File: src/rtl/muldiv_seq.sv
// Sequential unsigned multiply/divide unit: shift-add multiply and restoring divide,
// one bit per cycle, with flush abort and a one-cycle done pulse.
`default_nettype none

module muldiv_seq #(
  parameter int WIDTH = 32
) (
  input  logic             clk,
  input  logic             rst_n,
  input  logic             start_i,
  input  logic [1:0]       op_i,
  input  logic [WIDTH-1:0] oper1_i,
  input  logic [WIDTH-1:0] oper2_i,
  input  logic             flush_i,
  output logic             ready_o,
  output logic             stall_o,
  output logic             done_o,
  output logic [WIDTH-1:0] result_o
);

  localparam int CW = (WIDTH > 1) ? $clog2(WIDTH) : 1;
  localparam logic [CW-1:0] LAST = CW'(WIDTH - 1);

  typedef enum logic [1:0] {
    IDLE = 2'd0,
    RUN  = 2'd1,
    DONE = 2'd2
  } state_t;

  state_t             state, state_next;
  logic [CW-1:0]      count;
  logic [1:0]         op_q;
  logic [WIDTH-1:0]   operand;
  logic [2*WIDTH-1:0] acc, acc_step;
  logic [WIDTH:0]     sum, rem_shift, diff;
  logic               accept, div_zero, last;

  assign accept   = (state == IDLE) && start_i && !flush_i;
  assign div_zero = op_i[1] && (oper2_i == '0);
  assign last     = (count == LAST);

  assign ready_o = (state == IDLE);
  assign stall_o = accept || (state == RUN);
  assign done_o  = (state == DONE);

  always_ff @(posedge clk or negedge rst_n) begin
    if (!rst_n) state <= IDLE;
    else        state <= state_next;
  end

  always_comb begin
    state_next = state;
    case (state)
      IDLE:    if (accept) state_next = div_zero ? DONE : RUN;
      RUN:     if (last) state_next = DONE;
      DONE:    state_next = IDLE;
      default: state_next = IDLE;
    endcase
    if (flush_i) state_next = IDLE;
  end

  // acc holds {partial product, remaining multiplier} for multiply and
  // {partial remainder, dividend/quotient bits} for divide.
  always_comb begin
    sum       = {1'b0, acc[2*WIDTH-1:WIDTH]} + {1'b0, operand};
    rem_shift = {acc[2*WIDTH-1:WIDTH], acc[WIDTH-1]};
    diff      = rem_shift - {1'b0, operand};
    acc_step  = acc;
    if (!op_q[1]) begin
      if (acc[0]) acc_step = {sum, acc[WIDTH-1:1]};
      else        acc_step = {1'b0, acc[2*WIDTH-1:1]};
    end else begin
      if (!diff[WIDTH]) acc_step = {diff[WIDTH-1:0], acc[WIDTH-2:0], 1'b1};
      else              acc_step = {rem_shift[WIDTH-1:0], acc[WIDTH-2:0], 1'b0};
    end
  end

  always_ff @(posedge clk or negedge rst_n) begin
    if (!rst_n) begin
      count    <= '0;
      op_q     <= '0;
      operand  <= '0;
      acc      <= '0;
      result_o <= '0;
    end else if (!flush_i) begin
      case (state)
        IDLE: begin
          if (start_i) begin
            op_q  <= op_i;
            count <= '0;
            if (op_i[1]) begin
              operand <= oper2_i;
              acc     <= {{WIDTH{1'b0}}, oper1_i};
            end else begin
              operand <= oper1_i;
              acc     <= {{WIDTH{1'b0}}, oper2_i};
            end
            if (div_zero) result_o <= op_i[0] ? oper1_i : '1;
          end
        end
        RUN: begin
          acc   <= acc_step;
          count <= last ? '0 : count + CW'(1);
          // Low half: product low / quotient; high half: product high / remainder.
          if (last) result_o <= op_q[0] ? acc_step[2*WIDTH-1:WIDTH] : acc_step[WIDTH-1:0];
        end
        default: ;
      endcase
    end
  end

endmodule

`default_nettype wire

File: config.mk
export PLATFORM = asap7
export DESIGN_NAME = muldiv_seq
export DESIGN_NICKNAME = d
export VERILOG_FILES = /design/src/rtl/muldiv_seq.sv
export SDC_FILE = /design/constraint.sdc
export NUM_CORES = 1
export LEC_CHECK = 0
export BUFFER_PORTS_ARGS = -buffer_cell BUFx3_ASAP7_75t_R
export CAP_MARGIN = 20
export CORE_AREA = 1.2 1.2 21.3 21.5
export CORNER = TC
export CTS_BUF_LIST = BUFx4_ASAP7_75t_R
export DETAILED_ROUTE_END_ITERATION = 12
export DIE_AREA = 0 0 22.5 22.7
export MAX_ROUTING_LAYER = M5
export PLACE_DENSITY_LB_ADDON = 0.25
export SKIP_LAST_GASP = 1
export SYNTH_ARGS = -nofsm -noshare
export SYNTH_HDL_FRONTEND = slang
export SYNTH_SLANG_ARGS = --single-unit
File: constraint.sdc
# times in ps, capacitances in fF
create_clock -name clk -period 490 [get_ports clk]
set_input_delay 49 -clock clk [delete_from_list [all_inputs] [get_ports clk]]
set_output_delay 49 -clock clk [all_outputs]
set_load 3 [all_outputs]
[Word-level counts from Yosys, hierarchy flattened]
Cells that the tools add are included.
Storage, ports and cells
  flip-flop bits (word level): 137
  output and inout port bits: 35
Cells by class
  add/subtract/negate cells: 3
  equal/unequal tests: 8
  mux-type cells: 21
  bitwise operators: 1
  reduce and logical (&&, ||, !) cells: 12
Operator list (number)
  $mux W64: 4
  $mux W32: 7
  $pmux W64 S2: 1
  $pmux W32 S2: 1
  $add A32 B32 Y33: 1
  $sub A33 B32 Y33: 1
  $logic_not A32 Y1: 1
  $mux W5: 2
  $pmux W5 S2: 1
  $mux W2: 4
  $reduce_and A3 Y1: 2
  $add A5 B1 Y5 const B: 1
  $eq A5 B5 Y1 const B: 1
  $reduce_and A5 Y1: 1
  $ne A2 B2 Y1 const B: 2
  $pmux W2 S2: 1
  $logic_and A1 B1 Y1: 3
  $ne A3 B2 Y1 const B: 1
  $ne A3 B3 Y1 const B: 1
  $eq A2 B1 Y1 const B: 1
  $eq A2 B2 Y1 const B: 1
  $logic_not A2 Y1: 1
  $ne A2 B1 Y1 const B: 1
  $reduce_and A2 Y1: 1
  other kinds (4): 4

[Longest topological paths before layout]
Gate-level depths: netlist (run 1).
  depth after elaboration: 6
  mapped depth: 14
  gate-level depth less buffers: 13

[Least setup slack after synthesis (run 1)]
OpenSTA, ideal clock, no wires.
  path kind: reg-to-reg
  start point: register operand[0]
  end point: register result_o[29]
  library setup time: 27.6 ps
  arrival time: 456.8 ps
  slack: 5.6 ps
  stages on the path, launching flop included: 15
  path buffers: 1
  path through: DFFASRHQNx1 INVx1 AND2x2 FAx1 MAJx2 OA211x2 OAI21x1 AO31x2 AND4x1 BUFx3 NOR2x2 OR3x1 XNOR2x1 OA211x2 AOI211x1
On the way
  longest elaborated chain between the ends: 6
  elaborated cells on any way between the ends: 8
  classes of those cells: add/sub (2); mux (6)
RTL lines
  from (decl): RTL line 33  | logic [WIDTH-1:0] operand;
  from (signal assigned): RTL line 92  | operand <= oper2_i;
  from (signal assigned): RTL line 95  | operand <= oper1_i;
  $sub A33 B32 Y33 / $add A32 B32 Y33 (equally long branches): RTL line 67, 65
  $mux W64, on equally long branches: RTL line 73, 70
  $mux W64 *: RTL line 69  | if (!op_q[1]) begin
  $mux W32 * (2 in series): RTL line 105  | if (last) result_o <= op_q[0] ? acc_step[2*WIDTH-1:WIDTH] : acc_step[WIDTH-1:0];
  $pmux W32 S2 *: RTL line 86  | case (state)
  to (signal assigned): RTL line 98  | if (div_zero) result_o <= op_i[0] ? oper1_i : '1;
  to (signal assigned): RTL line 105
  to (decl): RTL line 18  | output logic [WIDTH-1:0] result_o
Mark *: on every way between the ends. The rest lies on a longest branch, timed or not. The select of a mux whose other input is x is not followed.
A chain may end at the register's enable or synchronous reset.

[Final worst setup path (run 1)]
  start point: register operand[5]
  end point: register result_o[16]
Same word-level chain as after synthesis.

==> results of run 1 <==
synthesized netlist by cell type, drive strengths merged, types with 16 or more instances:
| master | count | area share (%) |
|---|---|---|
| AO21 | 157 | 6.2 |
| AND3 | 44 | 1.8 |
| NOR2 | 29 | 1.2 |
| AND4 | 27 | 1.3 |
| AND2 | 168 | 6.7 |
| BUF | 148 | 5.3 |
| OR2 | 45 | 1.8 |
| INV | 165 | 3.3 |
| MAJ | 26 | 1.6 |
| OAI21 | 40 | 2.1 |
| OR4 | 23 | 1.1 |
| AO221 | 40 | 2.7 |
| XNOR2 | 106 | 7.8 |
| AO32 | 16 | 0.86 |
| AOI21 | 44 | 2.3 |
| DFFASRHQN | 137 | 24 |
| OAI22 | 18 | 1.2 |
| OA21 | 108 | 5.0 |
| OA211 | 118 | 6.3 |
| AO22 | 22 | 1.3 |
| NAND2 | 138 | 5.5 |
| OR3 | 64 | 2.5 |
| XOR2 | 45 | 3.3 |
power by group through the flow:
stage               Combinational [mW]  Sequential, mW  Clock, mW
floorplan                         1.45           0.495          0
detailed placement                1.73           0.536          0
global placement                  1.72           0.535          0
global route                      1.85           0.528      0.211
CTS                               1.74           0.527      0.201
finish                            1.79           0.523      0.202
flip-flops by register name (all words and copies together), names as in the netlist:
| register | count |
|---|---|
| result_o | 32 |
| operand | 32 |
| state | 2 |
| op_q | 2 |
| count | 5 |
| acc | 64 |
cells by family after synthesis:
logic type | synth area share (%)
xor+xnor | 11.1
simple gates | 22.7
flops | 23.6
compound gates | 32.3
other cells | 0.0199
fa+ha+maj | 1.74
buf+inv | 8.60
layout make-up:
cell class	instances	share of cell area [%]
tie cells	137	2.44
flip-flops and latches	137	21.2
multi-input cells	1346	60.8
inverters	165	2.97
repair buffers	256	9.71
clock buffers	19	0.790
clock inverters	12	0.321
well taps	148	1.76
per-stage QoR:
| stage | utilization [%] | hold WS [ps] |
|---|---|---|
| floorplan | - | 27.8 |
| global placement | 60.0 | 57.9 |
| detailed placement | 60.0 | 57.6 |
| CTS | 60.7 | 5.41 |
| global route | 61.3 | 3.25 |
| finish | 61.3 | 6.43 |
timing repair:
action                                  in CTS  in global routing
endpoints found under the setup margin       6                 18
pin swaps                                    2                 11
gates cloned                                 0                  0
endpoints found under the hold margin        0                  0
setup buffers                                0                 22
resized for setup                            1                  5
how the worst max path moves through the flow:
stage | start | end | slack [ps] | depth (start not counted)
final | operand[5] | result_o[16] | 5 | 13
after global placement | operand[0] | result_o[16] | -2 | 14
after detailed placement | operand[0] | result_o[16] | -0.2 | 14
after global routing | acc[32] | result_o[16] | -1 | 12
after floorplan | operand[0] | result_o[29] | 6 | 14
after CTS | operand[5] | result_o[30] | 1 | 12
critical path: stages (launching register included):
cell and delay, ps:
DFFASRHQNx1 78, BUFx3 29, XNOR2x1 25, AND4x1 35, OA211x2 34, OA21x2 28
OA31x2 29, OA31x2 34, BUFx3 29, OA21x2 26, XNOR2x2 35, AND2x2 19
OR4x1 34, OA211x2 38
per-layer routing:
layer  track usage [%]  wire length (um)
M2                35.3              2220
M3                28.5              2960
M4                3.41               890
M5                2.79               154
M6                   -                 0
M7                   -                 0
==> impl_metrics.toml, run 1 <==
[status]
outcome = "finished, final reports clean"

[floorplan]
core_area_um2 = 400
fp-row-count = 74
die_x_um = 22.5
num_io_pins = 105
die_area_um2 = 511
start_util_pct = 54.9
die_h_um = 22.7

[detailed_routing]
wl_per_cell_um = 2.80
ant_nets = 0
dr_total_vias = 18900
routed_wl_mm = 6.23
vias_per_cell = 8.50
drt-initial-drc-count = 639
post-route-drc-count = 0
firstDrtPassIters = 4

[final_layout]
mostFrequentLayoutCells = "BUFx3 (230), AND2x2 (167), INVx1 (160), AO21x1 (157)"
fin_nets = 2132
nFillCells = 2167
multi_input_area_um2 = 149
mostFrequentLayoutCell = "BUFx3"
antennaDiodeCount = 0
syn_to_final_growth_pct = 11.6
final_layout_size_suffix_gt1_share_pct = 45.6
finish.instance_area_um2 = 245
register_area_um2 = 51.9
final_cells = 2220

[setup_path]
start_kind = "flip-flop"
end_kind = "flip-flop"
rr_endpoint = "result_o[16]"
arrival_ps = 556
rrSetupSlack_ps = 5
rr_startpoint = "operand[5]"
cp_max_fo = 9
worst-setup-path-type = "reg2reg"
critPathRequiredTime_ps = 561
r2r_cells = 13

[grt]
grt_usage_pct = 18.7
grt_pass1_vias = 16100
grt_max_degree = 100
grt_pass1_wl_mm = 9.20
grt_remaining_overflow = 0

[power]
clock_power_share_pct = 8.0
p_seq_share_pct = 20.8
p_comb_share_pct = 71.2
ir_drop_v = 0.00264
p_leak_nw = 206
p_switching_mw = 1.10
switching_share_pct = 43.9
p_per_area_nw_per_um2 = 10300
total_power_mw = 2.52
p_int_mw = 1.41

[synth]
synthCells = 1797
synth-seq-area-share_pct = 23.6
ys_ff_latch = 137
synth.avg_cell_area_um2 = 0.122
synth_async_sr_flop_share_pct = 100
ys.flop_type = "DFFASRHQNx1"
syn_area_um2 = 220
synth.distinct_cells = 48
ys_warn_count = 1

[clocking]
clockBufferDepth = 2
htree_levels = 4
cts_tree = "built"
cts_root_buf = "BUFx4"
cts_hold_buf = 0
cts_inserted_buffers = 17
path_clk_slew_ps = 25
clk_latency_ps = 80
numClockSinks = 137

[flow_run]
cap_violations = 0

[timing]
hold_viol = 0
tns_ps = 0
tightest_slew_ps = 251
skew_ps = 6.81
fin_crit_ps = 485
fin_ws_ps = 5.02
setup_viol = 0
fmax_mhz = 2060
relSlewSlack_pct = 21.7
slew_viol_final = 0
finalCritPeriodShare_pct = 99.0

[placement]
io_buffers = 104
dp_hpwl_mm = 4.76
place_inst = 2167
dpl_worst_slack_ps = -0.249
place_congestion = 0.715
place_area_um2 = 240

[worst_hold_path]
hold_class = "in2async"
Power figures use the tool's default switching activity.
==> run 2, diff against run 1 <==
CORE_AREA = 1 1 21.1 21.3   (was 1.2 1.2 21.3 21.5)
DIE_AREA = 0 0 22.1 22.3   (was 0 0 22.5 22.7)
GPL_ROUTABILITY_DRIVEN = 0   (was default)
PLACE_DENSITY = 0.78   (was default)
PLACE_DENSITY_LB_ADDON = default   (was 0.25)
==> run 2 against run 1 <==
  * Flip-flop and latch count did not move
  * Core utilization fell by 0.62 points
  * Via count fell by 0.23%
  * Critical path type unchanged
  * Highest routed layer unchanged
  * Combinational power barely moved
  * Worst hold slack got worse by 6.1 ps
  * Register-to-register slack barely moved
  * Power fell by 0.24%
  * Wire length did not move
  * Critical path depth rose by 1
==> impl_metrics.toml, run 2 (same netlist as run 1, synthesis figures left out) <==
[placement]
dpl_worst_slack_ps = 2.67
place_inst = 2153
dp_hpwl_mm = 4.71
io_buffers = 104
place_area_um2 = 239

[worst_hold_path]
hold_class = "in2async"

[final_layout]
final_cells = 2197
fin_nets = 2108
regMostFlops = "acc"
antennaDiodeCount = 0
top_regs = "acc: 64 flops, operand: 32 flops, result_o: 32 flops"
finish.instance_area_um2 = 243
nFillCells = 2097
mostFrequentLayoutCell = "BUFx3"
syn_to_final_growth_pct = 10.5
largest_reg_flops = 64
final_layout_size_suffix_gt1_share_pct = 44.9
mostFrequentLayoutCells = "BUFx3 (212), AND2x2 (167), INVx1 (161), AO21x1 (157), NAND2x1 (138)"

[detailed_routing]
ant_nets = 0
firstDrtPassIters = 4
drt-initial-drc-count = 570
wl_m3_mm = 3.03
vias_per_cell = 8.57
routed_wl_mm = 6.23
dr_total_vias = 18800
post-route-drc-count = 0
wl_m2_mm = 2.02
highest_layer = "M5"
wl_per_cell_um = 2.83
route.m4.wl_mm = 1.03

[timing]
setup_viol = 0
fin_ws_ps = 5.55
tns_ps = 0
skew_ps = 6.29
slew_viol_final = 0
fin_worst_hold_slack_ps = 0.287
fmax_mhz = 2060
hold_viol = 0
fin_crit_ps = 484
finalCritPeriodShare_pct = 98.9
relSlewSlack_pct = 8.32
tightest_slew_ps = 293
rsz0062_at_grt = "yes"

[power]
p_comb_share_pct = 70.5
p_switching_mw = 1.12
p_int_mw = 1.39
p_seq_share_pct = 21.2
switching_share_pct = 44.5
p_leak_nw = 202
clock_power_share_pct = 8.4
p_per_area_nw_per_um2 = 10300
ir_drop_v = 0.00256

[floorplan]
die_x_um = 22.1
die_area_um2 = 493
fp-row-count = 74
core_area_um2 = 400
num_io_pins = 105
die_h_um = 22.3
start_util_pct = 54.9

[status]
outcome = "finished, final reports clean"

[grt]
grt_usage_pct = 19.3
grt_pass1_wl_mm = 9.17
grt_pass1_vias = 16100
grt_remaining_overflow = 0
grt_max_degree = 100

[clocking]
numClockSinks = 137
htree_levels = 4
cts_inserted_buffers = 17
cts_root_buf = "BUFx4"
clk_latency_ps = 80
cts_tree = "built"
path_clk_slew_ps = 26
clockBufferDepth = 2

[setup_path]
start_kind = "flip-flop"
rr_startpoint = "acc[32]"
end_kind = "flip-flop"
arrival_ps = 546
cp_max_fo = 5
rr_endpoint = "acc[61]"
worst-setup-path-type = "reg2reg"
critPathRequiredTime_ps = 552
rrSetupSlack_ps = 6
r2r_cells = 14

[flow_run]
cap_violations = 0
[run 2: repair_timing]
action                                 CTS  global route
setup endpoints to repair                0            20
endpoints found under the hold margin    6             0
hold buffers                             1             0
setup buffers                            0            11
gates resized for setup                  0             3
[run 2: power by group through the flow]
stage	registers, mW	logic, mW	clock network [mW]
after floorplan	0.495	1.45	0
after global placement	0.539	1.71	0
after detailed placement	0.540	1.72	0
after CTS	0.531	1.73	0.208
after global routing	0.536	1.82	0.219
final	0.531	1.77	0.210
[run 2: worst max path at each step]
stage / cells after the start / to / slack [ps] / startpoint
2_1_floorplan: 14 / result_o[29] / 6 / operand[0]
3_3_place_gp: 14 / result_o[29] / 7 / operand[0]
3_5_place_dp: 13 / result_o[29] / 3 / acc[32]
4_1_cts: 13 / result_o[29] / 3 / acc[32]
5_1_grt: 13 / result_o[29] / -2 / acc[32]
6_report: 14 / acc[61] / 6 / acc[32]
[run 2: worst max-delay path: stages (launching register included)]
cell	delay, ps
DFFASRHQNx1	84
NOR2x1	26
FAx1	26
OA21x2	27
OAI22x1	27
AO32x1	37
AND5x2	47
OA21x2	33
NOR3x1	17
OR3x1	30
XNOR2x2	30
NAND2x1	10
BUFx3	28
OAI21x1	7
AO22x1	31
[run 2: metrics by stage]
step,power [mW],util [%]
CTS,2.46,60.4
global route,2.57,60.7
detailed placement,2.26,59.6
global placement,2.24,59.6
floorplan,1.94,-
finish,2.51,60.7
[run 2: layer usage]
layer,up-vias,track usage (%)
M1,6625,-
M2,10100,36.3
M3,1903,30.0
M4,149,3.57
M5,0,2.46
M6,0,-
M7,-,-
[run 2: layout make-up]
cell class | instances | area (um^2) | share of cell area, %
inverters | 165 | 7.28 | 2.99
well taps | 148 | 4.32 | 1.78
flip-flops and latches | 137 | 51.9 | 21.4
repair buffers | 232 | 21.4 | 8.80
multi-input cells | 1346 | 149 | 61.4
clock inverters | 15 | 1.09 | 0.450
clock buffers | 17 | 1.74 | 0.714
tie cells | 137 | 5.99 | 2.47
